`src/rtl/branch_ctrl.sv`:
```
// branch_ctrl: 2-bit BHT/BTB branch predictor with ID-stage branch resolution, redirect and stats.
module branch_ctrl #(
    parameter int BHT_ENTRIES = 16
) (
    input  logic        clk,
    input  logic        rst_n,
    input  logic [31:0] if_pc,
    output logic        pred_taken,
    output logic [31:0] pred_target,
    input  logic        id_valid,
    input  logic        id_stall,
    input  logic        id_is_branch,
    input  logic [2:0]  id_funct3,
    input  logic [31:0] id_pc,
    input  logic [31:0] id_imm,
    input  logic [31:0] id_rs1_val,
    input  logic [31:0] id_rs2_val,
    input  logic        id_pred_taken,
    input  logic [31:0] id_pred_target,
    output logic        redirect,
    output logic [31:0] redirect_pc,
    output logic        illegal_br,
    output logic [31:0] br_count,
    output logic [31:0] mispred_count
);
    localparam int IDX = $clog2(BHT_ENTRIES);
    logic [1:0]             cnt [BHT_ENTRIES];
    logic [31:0]            btb [BHT_ENTRIES];
    logic [BHT_ENTRIES-1:0] vld;
    logic [IDX-1:0]         if_idx, id_idx;
    logic [1:0]             cnt_nxt;
    logic [31:0]            tgt, fall;
    logic                   res, br_res, alias_res, eq, lt, ltu, taken, mispred;
    assign if_idx      = if_pc[IDX+1:2];
    assign id_idx      = id_pc[IDX+1:2];
    assign pred_taken  = rst_n & vld[if_idx] & cnt[if_idx][1];
    assign pred_target = (rst_n & vld[if_idx]) ? btb[if_idx] : '0;
    assign res         = id_valid & ~id_stall;
    assign br_res      = res & id_is_branch;
    // a non-branch that was predicted taken is a BTB alias and must be squashed
    assign alias_res   = res & ~id_is_branch & id_pred_taken;
    assign tgt         = id_pc + id_imm;
    assign fall        = id_pc + 32'd4;
    assign eq          = id_rs1_val == id_rs2_val;
    assign lt          = $signed(id_rs1_val) < $signed(id_rs2_val);
    assign ltu         = id_rs1_val < id_rs2_val;
    assign taken       = id_funct3 == 3'd0 ? eq  :
                         id_funct3 == 3'd1 ? ~eq :
                         id_funct3 == 3'd4 ? lt  :
                         id_funct3 == 3'd5 ? ~lt :
                         id_funct3 == 3'd6 ? ltu :
                         id_funct3 == 3'd7 ? ~ltu : 1'b0;
    assign mispred     = (br_res & ((taken != id_pred_taken) | (taken & (id_pred_target != tgt)))) | alias_res;
    assign illegal_br  = rst_n & br_res & (id_funct3[2:1] == 2'b01);
    assign redirect    = rst_n & mispred;
    assign redirect_pc = rst_n ? ((br_res & taken) ? tgt : fall) : '0;
    assign cnt_nxt     = taken ? (cnt[id_idx] == 2'b11 ? 2'b11 : cnt[id_idx] + 2'b01)
                               : (cnt[id_idx] == 2'b00 ? 2'b00 : cnt[id_idx] - 2'b01);
    always_ff @(posedge clk or negedge rst_n) begin
        if (!rst_n) begin
            for (int i = 0; i < BHT_ENTRIES; i++) begin
                cnt[i] <= 2'b01;
                btb[i] <= '0;
            end
            vld           <= '0;
            br_count      <= '0;
            mispred_count <= '0;
        end else begin
            if (br_res) begin
                cnt[id_idx] <= cnt_nxt;
                br_count    <= br_count + 32'd1;
                if (taken) begin
                    btb[id_idx] <= tgt;
                    vld[id_idx] <= 1'b1;
                end
            end
            if (alias_res) vld[id_idx] <= 1'b0;
            if (mispred) mispred_count <= mispred_count + 32'd1;
        end
    end
endmodule

```
`config.mk`:
```
export PLATFORM = ihp-sg13g2
export DESIGN_NAME = branch_ctrl
export DESIGN_NICKNAME = d
export VERILOG_FILES = /design/src/rtl/branch_ctrl.sv
export SDC_FILE = /design/constraint.sdc
export NUM_CORES = 1
export LEC_CHECK = 0
export BUFFER_PORTS_ARGS = -buffer_cell sg13g2_buf_2
export CELL_PAD_IN_SITES_DETAIL_PLACEMENT = 0
export CELL_PAD_IN_SITES_GLOBAL_PLACEMENT = 1
export CORE_MARGIN = 22
export CORE_UTILIZATION = 49
export DETAILED_ROUTE_END_ITERATION = 6
export PLACE_DENSITY_LB_ADDON = 0.1
export SLEW_MARGIN = 20
export SYNTH_ARGS = -nofsm -noshare
export SYNTH_HDL_FRONTEND = slang
export SYNTH_SLANG_ARGS = --single-unit
export TNS_END_PERCENT = 50
```
`constraint.sdc`:
```
create_clock -name clk -period 5.3 [get_ports clk]
set_input_delay 0.53 -clock clk [delete_from_list [all_inputs] [get_ports clk]]
set_output_delay 0.53 -clock clk [all_outputs]
set_load 0.005 [all_outputs]
```
`ihp-sg13g2_excerpts/config.mk`:
```
# From ihp-sg13g2/config.mk (excerpt)
# A value set with ?= is a default, which the design's own settings replace.
export DONT_USE_CELLS += \
sg13g2_lgcp_1 \
sg13g2_sighold \
sg13g2_slgcp_1 \
sg13g2_dfrbp_2
export IO_PLACER_V ?= Metal2
export IO_PLACER_H ?= Metal3
export CORE_MARGIN ?= 17.5
export PLACE_DENSITY ?= 0.65
export MIN_ROUTING_LAYER    ?= Metal2
export MAX_ROUTING_LAYER    ?= Metal5
```
`ihp-sg13g2_excerpts/tech.lef`:
```
# From ihp-sg13g2/lef/sg13g2_tech.lef (excerpt)
LAYER Metal1
  TYPE ROUTING ;
  DIRECTION HORIZONTAL ;
  PITCH 0.42 ;
  WIDTH 0.16 ;
END Metal1
LAYER Metal2
  TYPE ROUTING ;
  DIRECTION VERTICAL ;
  PITCH 0.48 ;
  WIDTH 0.20 ;
END Metal2
LAYER Metal3
  TYPE ROUTING ;
  DIRECTION HORIZONTAL ;
  PITCH 0.42 ;
  WIDTH 0.20 ;
END Metal3
LAYER Metal4
  TYPE ROUTING ;
  DIRECTION VERTICAL ;
  PITCH 0.48 ;
  WIDTH 0.20 ;
END Metal4
LAYER Metal5
  TYPE ROUTING ;
  DIRECTION HORIZONTAL ;
  PITCH 0.42 ;
  WIDTH 0.20 ;
END Metal5
# From ihp-sg13g2/lef/sg13g2_stdcell.lef (excerpt)
SITE CoreSite
  CLASS CORE ;
  SIZE 0.48 BY 3.78 ;
END CoreSite
```
`ihp-sg13g2_excerpts/setRC.tcl`:
```
# From ihp-sg13g2/setRC.tcl (excerpt)
# Resistance in kohm and capacitance in pF, per um of wire. Final timing uses extracted values instead.
set_layer_rc -layer Metal2 -resistance 2.53519E-03 -capacitance 1.69121E-04
set_layer_rc -layer Metal3 -resistance 1.54329E-03 -capacitance 1.82832E-04
set_layer_rc -layer Metal4 -resistance 6.31424E-04 -capacitance 1.66454E-04
set_layer_rc -layer Metal5 -resistance 6.84051E-04 -capacitance 8.57431E-05
set_wire_rc -signal -resistance 2.07259E-03 -capacitance 1.73072E-04
set_wire_rc -clock -resistance 2.48603E-03 -capacitance 1.44812E-04
```
`ihp-sg13g2_excerpts/cells.lib`:
```
/* Excerpt of the cell library that the flow read, with its values unchanged. It holds, for a
   selection of cell families, the type with the most instances after synthesis of run 1. Some cells
   of the worst setup path after synthesis of run 1 are included. Delay tables are given for some
   arcs of that path, cut to the rows and columns near its slews and loads. Where several tables fit
   an arc's edges, the slowest sets its delay; tables that set no delay on this path are left out.
   Other cells, attributes and tables are omitted. */
/* ihp-sg13g2/lib/sg13g2_stdcell_typ_1p20V_25C.lib */
library (sg13g2_stdcell_typ_1p20V_25C) {
  delay_model : table_lookup;
  capacitive_load_unit (1,pf);
  leakage_power_unit : "1pW";
  time_unit : "1ns";
  voltage_unit : "1V";
  input_threshold_pct_fall : 50;
  input_threshold_pct_rise : 50;
  nom_temperature : 25;
  nom_voltage : 1.2;
  output_threshold_pct_fall : 50;
  output_threshold_pct_rise : 50;
  slew_lower_threshold_pct_fall : 20;
  slew_lower_threshold_pct_rise : 20;
  slew_upper_threshold_pct_fall : 80;
  slew_upper_threshold_pct_rise : 80;
  operating_conditions (sg13g2_stdcell_typ_1p20V_25C) {
    process : 1;
    temperature : 25;
    voltage : 1.2;
  }
  lu_table_template (TIMING_DELAY_7x7ds1) {
    variable_1 : input_net_transition;
    variable_2 : total_output_net_capacitance;
  }
  cell (sg13g2_a21oi_1) {
    area : 9.072;
    pin (Y) {
      direction : "output";
      function : "!((A1*A2)+B1)";
      max_capacitance : 0.3;
      timing () {
        related_pin : "A2";
        timing_sense : negative_unate;
        timing_type : combinational;
        cell_rise (TIMING_DELAY_7x7ds1) {
          index_1 ("0.0186, 0.0966, 0.174");
          index_2 ("0.001, 0.0234");
          values ( \
            "0.0549455, 0.186451", \
            "0.0831245, 0.219637", \
            "0.100136, 0.247476" \
          );
        }
      }
    }
    pin (A1) {
      direction : "input";
      capacitance : 0.00301392;
      rise_capacitance : 0.00298592;
      fall_capacitance : 0.00304192;
    }
    pin (A2) {
      direction : "input";
      capacitance : 0.00304949;
      rise_capacitance : 0.00309582;
      fall_capacitance : 0.00300316;
    }
    pin (B1) {
      direction : "input";
      capacitance : 0.00287829;
      rise_capacitance : 0.0029488;
      fall_capacitance : 0.00280779;
    }
  }
  cell (sg13g2_and3_1) {
    area : 12.7008;
    pin (X) {
      direction : "output";
      function : "(A*B*C)";
      max_capacitance : 0.3;
      timing () {
        related_pin : "B";
        timing_sense : positive_unate;
        timing_type : combinational;
        cell_rise (TIMING_DELAY_7x7ds1) {
          index_1 ("0.0186, 0.0966");
          index_2 ("0.001, 0.0234");
          values ( \
            "0.0991048, 0.174572", \
            "0.129781, 0.205969" \
          );
        }
      }
    }
    pin (A) {
      direction : "input";
      capacitance : 0.00253572;
      rise_capacitance : 0.0025286;
      fall_capacitance : 0.00254283;
    }
    pin (B) {
      direction : "input";
      capacitance : 0.00251441;
      rise_capacitance : 0.00255653;
      fall_capacitance : 0.00247229;
    }
    pin (C) {
      direction : "input";
      capacitance : 0.00252248;
      rise_capacitance : 0.00257661;
      fall_capacitance : 0.00246835;
    }
  }
  cell (sg13g2_buf_1) {
    area : 7.2576;
    cell_leakage_power : 110.317;
    pin (X) {
      direction : "output";
      function : "A";
      max_capacitance : 0.3;
    }
    pin (A) {
      direction : "input";
      capacitance : 0.00226339;
      rise_capacitance : 0.00229273;
      fall_capacitance : 0.00223405;
    }
  }
  cell (sg13g2_buf_2) {
    area : 9.072;
    pin (X) {
      direction : "output";
      function : "A";
      max_capacitance : 0.6;
      timing () {
        related_pin : "A";
        timing_sense : positive_unate;
        timing_type : combinational;
        cell_rise (TIMING_DELAY_7x7ds1) {
          index_1 ("0.0186, 0.0966");
          index_2 ("0.001, 0.0468");
          values ( \
            "0.0560683, 0.126202", \
            "0.0935084, 0.164723" \
          );
        }
      }
    }
    pin (A) {
      direction : "input";
      capacitance : 0.00261926;
      rise_capacitance : 0.002663;
      fall_capacitance : 0.00257552;
    }
  }
  cell (sg13g2_dfrbpq_1) {
    area : 48.9888;
    cell_leakage_power : 510.516;
    pin (Q) {
      direction : "output";
      function : "IQ";
      max_capacitance : 0.3;
    }
    pin (CLK) {
      direction : "input";
      capacitance : 0.00276968;
      rise_capacitance : 0.00296935;
      fall_capacitance : 0.00253673;
    }
    pin (D) {
      direction : "input";
      capacitance : 0.00141962;
      rise_capacitance : 0.00140953;
      fall_capacitance : 0.00142972;
    }
    pin (RESET_B) {
      direction : "input";
      capacitance : 0.00508666;
      rise_capacitance : 0.00509659;
      fall_capacitance : 0.00507838;
    }
    ff (IQ,IQN) {
      clear : "RESET_B'";
      clocked_on : "CLK";
      next_state : "D";
    }
  }
  cell (sg13g2_nand2_1) {
    area : 7.2576;
    cell_leakage_power : 81.2456;
    pin (Y) {
      direction : "output";
      function : "!(A*B)";
      max_capacitance : 0.3;
      timing () {
        related_pin : "B";
        timing_sense : negative_unate;
        timing_type : combinational;
        cell_fall (TIMING_DELAY_7x7ds1) {
          index_1 ("0.0186, 0.0966, 0.174");
          index_2 ("0.001, 0.0234, 0.039");
          values ( \
            "0.0350609, 0.128175, 0.191859", \
            "0.0596944, 0.16506, 0.229528", \
            "0.0739712, 0.196359, 0.264002" \
          );
        }
      }
    }
    pin (A) {
      direction : "input";
      capacitance : 0.00288593;
      rise_capacitance : 0.00292764;
      fall_capacitance : 0.00284422;
    }
    pin (B) {
      direction : "input";
      capacitance : 0.00297812;
      rise_capacitance : 0.00309603;
      fall_capacitance : 0.0028602;
    }
  }
  cell (sg13g2_nor2_1) {
    area : 7.2576;
    cell_leakage_power : 82.9235;
    pin (Y) {
      direction : "output";
      function : "!(A+B)";
      max_capacitance : 0.3;
      timing () {
        related_pin : "B";
        timing_sense : negative_unate;
        timing_type : combinational;
        cell_rise (TIMING_DELAY_7x7ds1) {
          index_1 ("0.0186, 0.0966, 0.174");
          index_2 ("0.001, 0.0234");
          values ( \
            "0.0354437, 0.167884", \
            "0.0583183, 0.203188", \
            "0.0706742, 0.236449" \
          );
        }
      }
    }
    pin (A) {
      direction : "input";
      capacitance : 0.00304068;
      rise_capacitance : 0.00301218;
      fall_capacitance : 0.00306918;
    }
    pin (B) {
      direction : "input";
      capacitance : 0.00291906;
      rise_capacitance : 0.00299277;
      fall_capacitance : 0.00284534;
    }
  }
  cell (sg13g2_o21ai_1) {
    area : 9.072;
    cell_leakage_power : 126.64;
    pin (Y) {
      direction : "output";
      function : "!((A1+A2)*B1)";
      max_capacitance : 0.3;
    }
    pin (A1) {
      direction : "input";
      capacitance : 0.00337155;
      rise_capacitance : 0.00346418;
      fall_capacitance : 0.00327892;
    }
    pin (A2) {
      direction : "input";
      capacitance : 0.0033406;
      rise_capacitance : 0.00352754;
      fall_capacitance : 0.00315366;
    }
    pin (B1) {
      direction : "input";
      capacitance : 0.00320963;
      rise_capacitance : 0.00329962;
      fall_capacitance : 0.00311964;
    }
  }
  cell (sg13g2_xnor2_1) {
    area : 14.5152;
    pin (Y) {
      direction : "output";
      function : "!(A^B)";
      max_capacitance : 0.3;
      timing () {
        related_pin : "B";
        timing_sense : positive_unate;
        timing_type : combinational;
        when : "A";
        cell_fall (TIMING_DELAY_7x7ds1) {
          index_1 ("0.0186, 0.0966");
          index_2 ("0.001, 0.0234");
          values ( \
            "0.0719399, 0.16319", \
            "0.103958, 0.197621" \
          );
        }
      }
    }
    pin (A) {
      direction : "input";
      capacitance : 0.00562179;
      rise_capacitance : 0.00565498;
      fall_capacitance : 0.0055886;
    }
    pin (B) {
      direction : "input";
      capacitance : 0.00508831;
      rise_capacitance : 0.00510961;
      fall_capacitance : 0.00506701;
    }
  }
}
```
* Word level (Yosys, flattened, before mapping)
Index checks and enable logic that the tools add are counted.
** Word-level totals
- Bits in latches :: 0
- Input port bits :: 201
- Memory bits (writable) :: 0
- Bits in registers :: 624
- Bits in read-only memories :: 0
- Word-level logic and storage cells :: 122
- Memories :: 0
- Output and inout bits :: 131
** Cells by class
- Reduce and logical (&&, ||, !) cells :: 5
- $add $sub $neg :: 6
- Bitwise gates (word level) :: 24
- Multipliers :: 0
- Shift operators :: 0
- Div/mod/pow operators :: 0
- Order comparisons :: 8
- Muxes and demuxes :: 34
- Eq/ne operators :: 10
** Operator list (count)
- $bwmux W512 :: 1
- $mux W32 :: 6
- $bmux W32 S4 :: 1
- $demux W32 S4 :: 1
- $add A32 B1 Y32 const B :: 2
- $lt A32 B32 Y1 :: 2
- $mux W16 :: 3
- $add A32 B3 Y32 const B :: 1
- $add A32 B32 Y32 :: 1
- $bwmux W32 :: 1
- $eq A32 B32 Y1 :: 1
- $ne A32 B32 Y1 :: 1
- $and A16 B16 Y16 :: 1
- $bmux W2 S4 :: 2
- $mux W2 :: 8
- $not A16 Y16 :: 1
- $or A16 B16 Y16 :: 1
- $and A1 B1 Y1 :: 12
- $eq A3 B3 Y1 const B :: 4
- $ge A5 B5 Y1 const B :: 2
- $lt A4 B5 Y1 const B :: 2
- $not A4 Y5 :: 2
- $demux W2 S4 :: 1
- $mux W1 :: 8
- 16 further kinds :: 22

* Longest topological paths before layout
Gate-level depths: netlist of run 1.
- Depth after elaboration :: 13
- Mapped depth :: 22
- Mapped depth without buffers :: 13

* Worst setup path after synthesis of run 1
OpenSTA, ideal clock, no wires.
- Path kind :: in2out
- Start point :: input port id_pc[3]
- End point :: output port redirect_pc[31]
- Cell stages on the path :: 20
- Data required time :: 4770 ps
- Setup slack :: 2014 ps
- Buffers on the path :: 7
- Arrival time :: 2756 ps
- Cell sequence :: buf_1 buf_2 and4_1 buf_2 and4_1 buf_1 and4_1 buf_1 nand4_1 nor2_1 and4_1 buf_1 and3_1 and2_1 buf_2 nor2b_1 nand2_1 xnor2_1 a21oi_1 nor2_1
** On the way
- Word-level cells in the longest chain between the ends :: 3
- Elaborated cells between the ends (all ways) :: 4
- Those cells by class :: add/sub (2); mux (2)
** RTL lines
- start: declaration :: line 14 : input logic [31:0] id_pc,
- $add A32 B3 Y32 / $add A32 B32 Y32 (equally long branches) :: line 43, 42
- $mux W32 * (2 in series) :: line 56 : assign redirect_pc = rst_n ? ((br_res & taken) ? tgt : fall) : '0;
- end: declaration :: line 21 : output logic [31:0] redirect_pc,
Mark *: on every way between the ends. The rest lies on a longest branch, timed or not.

* Worst setup path in the final report of run 1
- Start point :: input port id_pc[0]
- End point :: output port redirect
** On the way
- Word-level cells in the longest chain between the ends :: 7
** RTL lines
- $add A32 B32 Y32 :: line 42 : assign tgt = id_pc + id_imm;
- $ne A32 B32 Y1 :: line 53 : assign mispred = (br_res & ((taken != id_pred_taken) | (taken & (id_pred_target != tgt)))) | alias_res;
- $and A1 B1 Y1 :: line 53
- $or A1 B1 Y1 :: line 53
- $and A1 B1 Y1 :: line 53
- $or A1 B1 Y1 :: line 53
- $and A1 B1 Y1 :: line 55 : assign redirect = rst_n & mispred;
- end: declaration :: line 20 : output logic redirect,
No other way between the ends.

* The excerpt's cells in the synthesized netlist of run 1
** Cells by type
- dfrbpq_1 :: count 624, total area 30569.0 um2
- buf_1 :: count 328, total area 2380.5 um2
- nor2_1 :: count 327, total area 2373.2 um2
- nand2_1 :: count 313, total area 2271.6 um2
- o21ai_1 :: count 293, total area 2658.1 um2
- a21oi_1 :: count 271, total area 2458.5 um2
- xnor2_1 :: count 138, total area 2003.1 um2
- buf_2 :: count 55, total area 499.0 um2
- and3_1 :: count 20, total area 254.0 um2
- other types (24) :: count 1013, total area 16478.6 um2
- total :: count 3382, total area 61945.6 um2

* Slew, load and delay along the worst setup path after synthesis of run 1
OpenSTA, ideal clock, no wires.
** Launch
- Path kind :: in2out
- Arrival at the input port :: 0.5300 ns
** Arcs
- buf_1 :: arc A to X, edges rise to rise, input transition 0.0000 ns, fanout 3, load capacitance 0.0085 pF, arc delay 0.0637 ns
- buf_2 :: arc A to X, edges rise to rise, input transition 0.0440 ns, fanout 10, load capacitance 0.0349 pF, arc delay 0.1205 ns
- and4_1 :: arc A to X, edges rise to rise, input transition 0.0814 ns, fanout 1, load capacitance 0.0027 pF, arc delay 0.1442 ns
- buf_2 :: arc A to X, edges rise to rise, input transition 0.0382 ns, fanout 8, load capacitance 0.0250 pF, arc delay 0.1023 ns
- and4_1 :: arc C to X, edges rise to rise, input transition 0.0620 ns, fanout 1, load capacitance 0.0023 pF, arc delay 0.1562 ns
- buf_1 :: arc A to X, edges rise to rise, input transition 0.0367 ns, fanout 4, load capacitance 0.0133 pF, arc delay 0.0934 ns
- and4_1 :: arc D to X, edges rise to rise, input transition 0.0638 ns, fanout 1, load capacitance 0.0023 pF, arc delay 0.1607 ns
- buf_1 :: arc A to X, edges rise to rise, input transition 0.0366 ns, fanout 3, load capacitance 0.0109 pF, arc delay 0.0865 ns
- nand4_1 :: arc D to Y, edges rise to fall, input transition 0.0547 ns, fanout 2, load capacitance 0.0079 pF, arc delay 0.1503 ns
- nor2_1 :: arc B to Y, edges fall to rise, input transition 0.1306 ns, fanout 4, load capacitance 0.0140 pF, arc delay 0.1529 ns
- and4_1 :: arc D to X, edges rise to rise, input transition 0.1450 ns, fanout 1, load capacitance 0.0023 pF, arc delay 0.1853 ns
- buf_1 :: arc A to X, edges rise to rise, input transition 0.0370 ns, fanout 3, load capacitance 0.0103 pF, arc delay 0.0847 ns
- and3_1 :: arc B to X, edges rise to rise, input transition 0.0520 ns, fanout 2, load capacitance 0.0077 pF, arc delay 0.1349 ns
- and2_1 :: arc B to X, edges rise to rise, input transition 0.0514 ns, fanout 1, load capacitance 0.0027 pF, arc delay 0.0890 ns
- buf_2 :: arc A to X, edges rise to rise, input transition 0.0279 ns, fanout 5, load capacitance 0.0167 pF, arc delay 0.0846 ns
- nor2b_1 :: arc B_N to Y, edges rise to rise, input transition 0.0458 ns, fanout 2, load capacitance 0.0082 pF, arc delay 0.1259 ns
- nand2_1 :: arc B to Y, edges rise to fall, input transition 0.0960 ns, fanout 1, load capacitance 0.0051 pF, arc delay 0.0786 ns
- xnor2_1 :: arc B to Y, edges fall to fall, input transition 0.0521 ns, fanout 1, load capacitance 0.0030 pF, arc delay 0.0939 ns
- a21oi_1 :: arc A2 to Y, edges fall to rise, input transition 0.0402 ns, fanout 1, load capacitance 0.0030 pF, arc delay 0.0746 ns
- nor2_1 :: arc B to Y, edges rise to fall, input transition 0.0554 ns, fanout 1, load capacitance 0.0050 pF, arc delay 0.0433 ns
** End of the path
- Arrival time :: 2.7557 ns
- Data required time :: 4.7700 ns
- Setup slack :: 2.0143 ns

==> results of run 1 <==
Yosys cell counts (27+ instances only):
cell / n
a21o_1: 27
dfrbpq_1: 624
buf_1: 328
a21oi_1: 271
nand3_1: 63
and2_1: 55
buf_2: 55
nand2b_1: 50
nand2_1: 313
o21ai_1: 293
mux4_1: 180
a221oi_1: 33
a22oi_1: 43
xor2_1: 66
mux2_1: 138
nor3_1: 60
nor2_1: 327
nor2b_1: 74
nand4_1: 39
inv_1: 83
xnor2_1: 138
sequential cells by signal (all words and copies together), names as in the netlist:
name and count:
cnt 32, vld 16, br_count 32, mispred_count 32, btb 512
cell usage in the layout, fill, tap and decap left out:
master    instances
a21oi_2           1
nand4_1          39
and2_1           55
nor2_1          327
xor2_1           66
nand3_1          63
a21o_1           27
or2_1            26
nor2_2            1
a22oi_1          43
dfrbpq_1        624
buf_1           398
nand3b_1         10
o21ai_1         293
nand2_1         313
inv_1            83
nor4_2            3
nor2b_1          74
a21oi_1         271
buf_2           315
buf_4             1
a221oi_1         33
nand2b_1         50
mux4_1          180
xnor2_1         138
buf_16           97
nor4_1           25
or3_1             7
nor3_1           60
or4_1             6
and4_1           16
mux2_1          138
and3_1           20
report_power, final:
part           internal (mW)  total (mW)  switching, mW
clock network           2.66        4.07           1.41
registers               7.05        7.24          0.196
logic                  0.655        1.47          0.814
total                   10.4        12.8           2.42
metrics by stage:
| stage | hold slack [ns] | power (mW) |
|---|---|---|
| 6_report | 0.279 | 12.8 |
| 5_1_grt | 0.294 | 13.1 |
| 2_1_floorplan | 0.262 | 8.21 |
| 3_5_place_dp | 0.276 | 8.75 |
| 4_1_cts | 0.283 | 12.8 |
| 3_3_place_gp | 0.271 | 8.70 |
cell families after synthesis:
logic type	after synthesis	share of synthesized area, %
compound gates	668	10.4
flops	624	49.3
simple gates	1095	14.8
mux	318	15.1
buf+inv	473	5.57
xor+xnor	204	4.78
routing by layer:
metal | part of all wire (%) | global-route usage, % | vias to the layer above
Metal1 | - | - | 13254
Metal2 | 51 | 28.1 | 12987
Metal3 | 46 | 19.7 | 587
Metal4 | 2.8 | 0.285 | 0
Metal5 | 0 | 0 | -
final cells by class:
type / instances / area share [%]
clock buffer: 97 / 6.37
sequential: 624 / 44.2
inverter: 83 / 0.654
timing repair buffer: 714 / 8.34
multi-input combinational: 2285 / 40.4
worst paths after layout:
check	startpoint	end	slack [ns]	depth (start not counted)
worst max-delay path	id_pc[0]	redirect	0.90	15
worst min-delay path	btb[348]	btb[348]	0.28	2
worst max register to register	br_count[0]	br_count[31]	2.09	13
worst min register to register	btb[348]	btb[348]	0.28	2
max in group asynchronous	rst_n	btb[480]	2.73	10
min in group asynchronous	rst_n	btb[488]	0.46	1
tightest hold or removal path, cell delays in order (launching register included):
cell and delay [ns]:
dfrbpq_1 0.17, nand2_1 0.03, o21ai_1 0.04
==> flow_metrics.tcl, run 1 <==
set metrics [dict create \
    drt-pass1-iter-count 6 \
    clk_pin_slew_ns 0.03 \
    wl_metal2_mm 75.4 \
    cts-root-buf "buf_16" \
    synth_top_flop_cell "dfrbpq_1" \
    gp_congestion 0.562 \
    final_nets 4004 \
    power.density_nw_per_um2 185 \
    drtIter0Drc 1509 \
    utilization_pct 55.3 \
    cp_max_fo 7 \
    tapCellCount 0 \
    wl_per_cell_um 38.8 \
    fin_setup_tns_ns 0 \
    cts_buffer_depth 3 \
    seq_area_frac_synth_pct 49.3 \
    fin_ws_ns 0.895 \
    dieArea_um2 160000 \
    crit_type "input port to output port" \
    antenna_found_initial 0 \
    gr-total-overflow 0 \
    hold_buffers 0 \
    core_area_um2 125000 \
    critPathMaxStageDelay_ns 0.46 \
    cp_top_family "compound AO/OA/AOI/OAI gates" \
    num_rows 93 \
    grt_first_pass_wirelength_mm 218 \
    worstPathRequired_ns 4.77 \
    yosysTopAreaCell "dfrbpq_1" \
    clkLatencyLatePin_ns 0.34 \
    die_x_um 400 \
    seq_area_um2 30600 \
    hold_path.class "register to register" \
    fanout_violations 1 \
    synth_cells 3382 \
    ys_ff_latch 624 \
    track_usage_pct 11.8 \
    via_count 26828 \
    syn_nets 3583 \
    crit_buf_inv 2 \
    die_h_um 400 \
    port_buffers 303 \
    wl_metal4_mm 4.15 \
    cts_made_buffers 95 \
    finalCritPeriodShare_pct 83.1 \
    cp-end-kind "output port" \
    grt_max_degree 17 \
    viasPerCell 7.05 \
    skew_ns 0.0101 \
    rsz0062_at_grt "no" \
    syn_to_final_growth_pct 11.6 \
    cts_sinks 624 \
    maxSlewViolCount 0 \
    yosysWarnings 1 \
    tightest_slew_ns 0.900 \
    timing.fmax_mhz 227 \
    layout-drive-gt1-share_pct 11.0 \
    io_pins 332 \
    p_leak_nw 3910 \
    worst_slew_margin_rel_pct 64.1 \
    grt_pass1_vias 27986 \
    multi_input_area_um2 27900 \
    post-route-cell-area_um2 69100 \
    yosys-top-cells-area "dfrbpq_1 (49%), mux4_1 (11%), o21ai_1 (4.3%)" \
    dp_slack_ns 0.917 \
    worst_path_most_repeated_cell "a221oi_1" \
    placed_cells 3706 \
    fin_crit_ns 4.40 \
    ant_nets 0 \
    antenna_cells 0 \
    status "complete, but fails checks" \
    cp_cell_sequence "buf_2 -> and2_1 -> a221oi_1 -> a22oi_1 -> a221oi_1 -> o21ai_1 -> a21o_1 -> a221oi_1 -> xor2_1 -> a221oi_1 -> and4_1 -> nand3_1 -> a21o_1 -> and2_1 -> buf_2" \
    cts_tree "built" \
    synth.distinct_cells 33 \
    wl_metal3_mm 68.0 \
    cp_slowest_cell "a221oi_1" \
    hold_viol 0 \
    cp-start-kind "input port" \
    wl_mm 148 \
    cts_htree_levels 4 \
    ctsResizeCount 0 \
    yosys.area.top_type_share_pct 49.3 \
    layoutNonFillerInstCount 3803 \
    syn_area_um2 61900 \
    cts_setup_buffers 0 \
    initial_core_util_pct 49.6 \
    maxCapViolations 0 \
    n_fill_cell 6628 \
    arrival_ns 3.87 \
    drcViolationCount 0 \
    dp_hpwl_mm 117 \
    avgSynthCellArea_um2 18.3 \
    violations "max-fanout violations" \
    setup_viol 0 \
    max-vdd-ir-drop_mv 4.62 \
    placed_area_um2 64700 \
]
(Power assumes the default switching activity.)
==> run 2, diff against run 1 <==
--- a/config.mk
+++ b/config.mk
@@ -9,7 +9,7 @@
 export CELL_PAD_IN_SITES_DETAIL_PLACEMENT = 0
 export CELL_PAD_IN_SITES_GLOBAL_PLACEMENT = 1
 export CORE_MARGIN = 22
-export CORE_UTILIZATION = 49
+export CORE_UTILIZATION = 44
 export DETAILED_ROUTE_END_ITERATION = 6
 export PLACE_DENSITY_LB_ADDON = 0.1
 export SLEW_MARGIN = 20
==> constraint.sdc (replaced) <==
create_clock -name clk -period 3.9 [get_ports clk]
set_input_delay 0.39 -clock clk [delete_from_list [all_inputs] [get_ports clk]]
set_output_delay 0.39 -clock clk [all_outputs]
set_load 0.005 [all_outputs]
==> run 2 against run 1 <==
Net effect: the flow still finishes with violations (max-fanout violations); clock skew fell by 0.0045 ns; count of clock-buffer cells in the layout did not move; sequential power rose by 36%; clock power up 36%.
==> flow_metrics.tcl, run 2 (synthesis gave the netlist of run 1 again) <==
set metrics [dict create \
    maxCapViolations 0 \
    fin_crit_ns 3.62 \
    p_leak_nw 4830 \
    layoutNonFillerInstCount 3872 \
    clkLatencyLatePin_ns 0.34 \
    fanout_violations 1 \
    syn_to_final_growth_pct 12.6 \
    utilization_pct 49.7 \
    wl_mm 153 \
    die_x_um 419 \
    hold_ws_ns 0.279 \
    grt_pass1_vias 28398 \
    cts_made_buffers 95 \
    cp-end-kind "output port" \
    dieArea_um2 176000 \
    cp-start-kind "input port" \
    gr-total-overflow 0 \
    port_buffers 303 \
    fin_ws_ns 0.275 \
    tightest_slew_ns 0.723 \
    largest_reg_flops 512 \
    arrival_ns 3.23 \
    antenna_cells 0 \
    setup_viol 0 \
    fin_setup_tns_ns 0 \
    worstPathRequired_ns 3.51 \
    layout_common_cells "dfrbpq_1 (624), buf_1 (428), buf_2 (341), nor2_1 (327), nand2_1 (313)" \
    grt_max_degree 17 \
    worst_slew_margin_rel_pct 71.2 \
    ff2ff_setup_slack_ns 0.90 \
    dp_hpwl_mm 121 \
    power_mw 17.4 \
    num_rows 99 \
    reg2reg_to "br_count[31]" \
    post-route-cell-area_um2 69800 \
    top_register "btb" \
    die_h_um 419 \
    ant_nets 0 \
    viasPerCell 6.94 \
    rsz0062_at_grt "yes" \
    r2r_cells 13 \
    maxSlewViolCount 0 \
    ctsResizeCount 0 \
    cts_sinks 624 \
    hold_buffers 0 \
    wl_per_cell_um 39.4 \
    via_count 26881 \
    cp_max_fo 6 \
    drtIter0Drc 1354 \
    final_common_cell "dfrbpq_1" \
    power.density_nw_per_um2 249 \
    drcViolationCount 0 \
    hold_path.class "register to register" \
    min_to "btb[280]" \
    crit_type "input port to output port" \
    hold_start "btb[280]" \
    tapCellCount 0 \
    status "complete, but fails checks" \
    cts_htree_levels 4 \
    antenna_found_initial 0 \
    skew_ns 0.00561 \
    max-vdd-ir-drop_mv 6.50 \
    violations "max-fanout violations" \
    layout-drive-gt1-share_pct 11.8 \
    dp_slack_ns 0.117 \
    placed_area_um2 65400 \
    initial_core_util_pct 44.2 \
    io_pins 332 \
    clk_pin_slew_ns 0.02 \
    cts-root-buf "buf_16" \
    cp-startpoint "id_imm[5]" \
    hold_viol 0 \
    core_area_um2 140000 \
    placed_cells 3774 \
    drt-pass1-iter-count 5 \
    cts_tree "built" \
    timing.fmax_mhz 276 \
    cts_buffer_depth 3 \
    finalCritPeriodShare_pct 92.9 \
    rr_startpoint "br_count[0]" \
    grt_first_pass_wirelength_mm 224 \
    cts_setup_buffers 0 \
    hold_depth 2 \
    final_nets 4073 \
    gp_congestion 0.545 \
    track_usage_pct 11.1 \
]
-- run 2: power breakdown --
part	internal (mW)	switching (mW)
Clock	3.61	1.90
Combinational	0.909	1.11
Sequential	9.58	0.259
Total	14.1	3.28
-- run 2: cell type report --
class	instances	area (µm²)
Clock buffer	97	4400
Sequential cell	624	30600
Multi-Input combinational cell	2285	27900
Timing Repair Buffer	783	6430
Inverter	83	452
Fill cell	7865	70500
-- run 2: critical path: stages --
cell and delay [ns]:
buf_2 0.10, xor2_1 0.25, nand4_1 0.19, a221oi_1 0.42, nor2_1 0.27, xor2_1 0.18
xor2_1 0.13, nand4_1 0.12, nor4_1 0.26, and4_1 0.22, and4_1 0.22, nand3_1 0.11
a21o_1 0.17, and2_1 0.12, buf_2 0.09
-- run 2: worst max path at each step --
stage / to
global route: redirect
detailed placement: mispred_count[22]
global placement: mispred_count[23]
CTS: redirect_pc[4]
floorplan: redirect_pc[31]
finish: redirect
-- run 2: layer usage --
metal	GRT usage, %	vias up	wire length, µm
Metal5	0	-	13
Metal4	0.252	2	3840
Metal3	18.6	518	71100
Metal2	26.1	12997	77700
Metal1	-	13364	-
==> run 3, diff against run 2 <==
==> constraint.sdc (replaced) <==
create_clock -name clk -period 3.9 [get_ports clk]
set_input_delay 0.39 -clock clk [delete_from_list [all_inputs] [get_ports clk]]
set_output_delay 0.39 -clock clk [all_outputs]
set_load 0.1 [all_outputs]
==> run 3 against run 2 <==
Net effect: the flow still finishes with violations (max-fanout violations); global-route usage is 0.064 points higher; via count is 0.87% higher; final cell count is 0.26% higher; total power is 2.1% higher; combinational power is 18% higher; clock skew is 0.00061 ns lower; design area is 1.2% higher; critical path depth is 1 higher; worst setup slack worse by 0.039 ns; largest cell class unchanged; largest power group unchanged.
==> flow_metrics.tcl, run 3 (synthesis gave the netlist of run 1 again) <==
set metrics [dict create \
    track_usage_pct 11.1 \
    antenna_cells 0 \
    r2r_cells 13 \
    fanout_violations 1 \
    hold_depth 1 \
    tightest_slew_ns 0.779 \
    final_nets 4083 \
    dieArea_um2 176000 \
    top_register "btb" \
    p_leak_nw 4810 \
    cts_made_buffers 95 \
    reg2reg_to "br_count[31]" \
    crit_type "input port to output port" \
    pwr-share-seq_pct 55.4 \
    hold_start "mispred_count[31]" \
    arrival_ns 3.27 \
    power_frac_comb_pct 13.4 \
    via_count 27115 \
    maxSlewViolCount 0 \
    drtIter0Drc 1480 \
    final_common_cell "dfrbpq_1" \
    clk_pin_slew_ns 0.02 \
    power.density_nw_per_um2 251 \
    initial_core_util_pct 44.2 \
    die_h_um 419 \
    wl_per_cell_um 39.5 \
    hold_viol 0 \
    viasPerCell 6.98 \
    status "complete, but fails checks" \
    cp-end-kind "output port" \
    io_pins 332 \
    worst_slew_margin_rel_pct 68.9 \
    cts_sinks 624 \
    fin_setup_tns_ns 0 \
    cts_tree "built" \
    syn_to_final_growth_pct 14.0 \
    grt_first_pass_wirelength_mm 225 \
    maxCapViolations 0 \
    setup_viol 0 \
    grt_pass1_vias 28427 \
    clkLatencyLatePin_ns 0.34 \
    port_buffers 303 \
    ff2ff_setup_slack_ns 0.84 \
    gp_congestion 0.544 \
    worstPathRequired_ns 3.51 \
    cts_setup_buffers 0 \
    cp-start-kind "input port" \
    wl_metal2_mm 78.0 \
    skew_ns 0.00500 \
    hold_buffers 0 \
    dp_hpwl_mm 121 \
    clockPowerShare_pct 31.2 \
    cp_slowest_cell "nor4_1" \
    wl_mm 153 \
    cts_buffer_depth 3 \
    finalCritPeriodShare_pct 94.0 \
    core_area_um2 140000 \
    n_fill_cell 7796 \
    multi_input_area_um2 27900 \
    num_rows 99 \
    rsz0062_at_grt "no" \
    critPathMaxStageDelay_ns 0.32 \
    ant_nets 0 \
    drt-pass1-iter-count 5 \
    largest_reg_flops 512 \
    tapCellCount 0 \
    drcViolationCount 0 \
    max-vdd-ir-drop_mv 4.96 \
    rr_startpoint "br_count[0]" \
    layout_common_cells "dfrbpq_1 (624), buf_1 (439), nor2_1 (327), buf_2 (322), nand2_1 (313)" \
    internal-power_mw 14.1 \
    violations "max-fanout violations" \
    cts-root-buf "buf_16" \
    layout-drive-gt1-share_pct 11.7 \
    cp_max_fo 5 \
    wl_metal4_mm 3.81 \
    die_x_um 419 \
    seq_area_um2 30600 \
    gr-total-overflow 0 \
    power_mw 17.8 \
    fin_crit_ns 3.66 \
    hold_path.class "register to register" \
    cts_htree_levels 4 \
    p_sw_mw 3.60 \
    timing.fmax_mhz 273 \
    min_to "mispred_count[31]" \
    cp_cell_sequence "buf_2 -> and2_1 -> a221oi_1 -> a221oi_1 -> buf_1 -> nor2_1 -> xor2_1 -> xor2_1 -> nand4_1 -> nor4_1 -> and4_1 -> and4_1 -> nand3_1 -> a21o_1 -> and2_1 -> buf_16" \
    antenna_found_initial 0 \
    wl_metal3_mm 71.6 \
    grt_max_degree 17 \
    swShare_pct 20.3 \
]
[run 3: layout make-up]
class                   instances  share of cell area, %
clock buffers                  97                   6.23
inverters                      83                  0.640
flip-flops and latches        624                   43.3
repair buffers                793                   10.3
multi-input cells            2285                   39.5
[run 3: timing repair]
action,4_1_cts,5_1_grt
endpoints found under the hold margin,0,0
endpoints found under the setup margin,0,1
gates resized for setup,0,0
[run 3: how the worst max path moves through the flow]
| stage | from | to | slack, ns | cells after the start |
|---|---|---|---|---|
| floorplan | id_pc[3] | redirect_pc[30] | 0.10 | 19 |
| global placement | id_imm[14] | mispred_count[9] | 0.19 | 17 |
| detailed placement | id_pc[19] | mispred_count[23] | 0.14 | 17 |
| CTS | id_rs2_val[17] | redirect_pc[17] | 0.27 | 16 |
| global route | id_pc[7] | redirect | 0.002 | 17 |
| finish | id_pc[0] | redirect | 0.24 | 16 |
[run 3: critical path, delay by kind of cell]
| kind | cells | cell delay (ns) |
|---|---|---|
| simple gates | 8 | 1.47 |
| buf+inv | 3 | 0.33 |
| xor+xnor | 2 | 0.34 |
| compound gates | 3 | 0.71 |
[run 3: layer usage]
layer / global-route usage, % / vias to the layer above / part of all wire (%)
Metal1: - / 13429 / -
Metal2: 26.3 / 13107 / 51
Metal3: 18.7 / 575 / 47
Metal4: 0.162 / 4 / 2.5
Metal5: 0 / - / 0.038
[run 3: power by group through the flow]
stage	Sequential [mW]	Combinational, mW	Clock [mW]
2_1_floorplan	9.97	1.49	0
3_3_place_gp	9.88	2.34	0
3_5_place_dp	9.90	2.38	0
4_1_cts	9.83	2.39	5.55
5_1_grt	9.88	2.59	5.79
6_report	9.84	2.38	5.54
[run 3: per-stage QoR]
stage	setup WS (ns)	hold WS (ns)	instance area, µm²	cells	util, %
after global routing	0.00199	0.289	70600	3882	50.3
after floorplan	0.103	0.262	61900	3382	-
after global placement	0.187	0.270	66200	3785	47.2
after CTS	0.272	0.283	70600	3882	50.3
after detailed placement	0.142	0.275	66200	3785	47.2
final	0.236	0.279	70600	3882	50.3
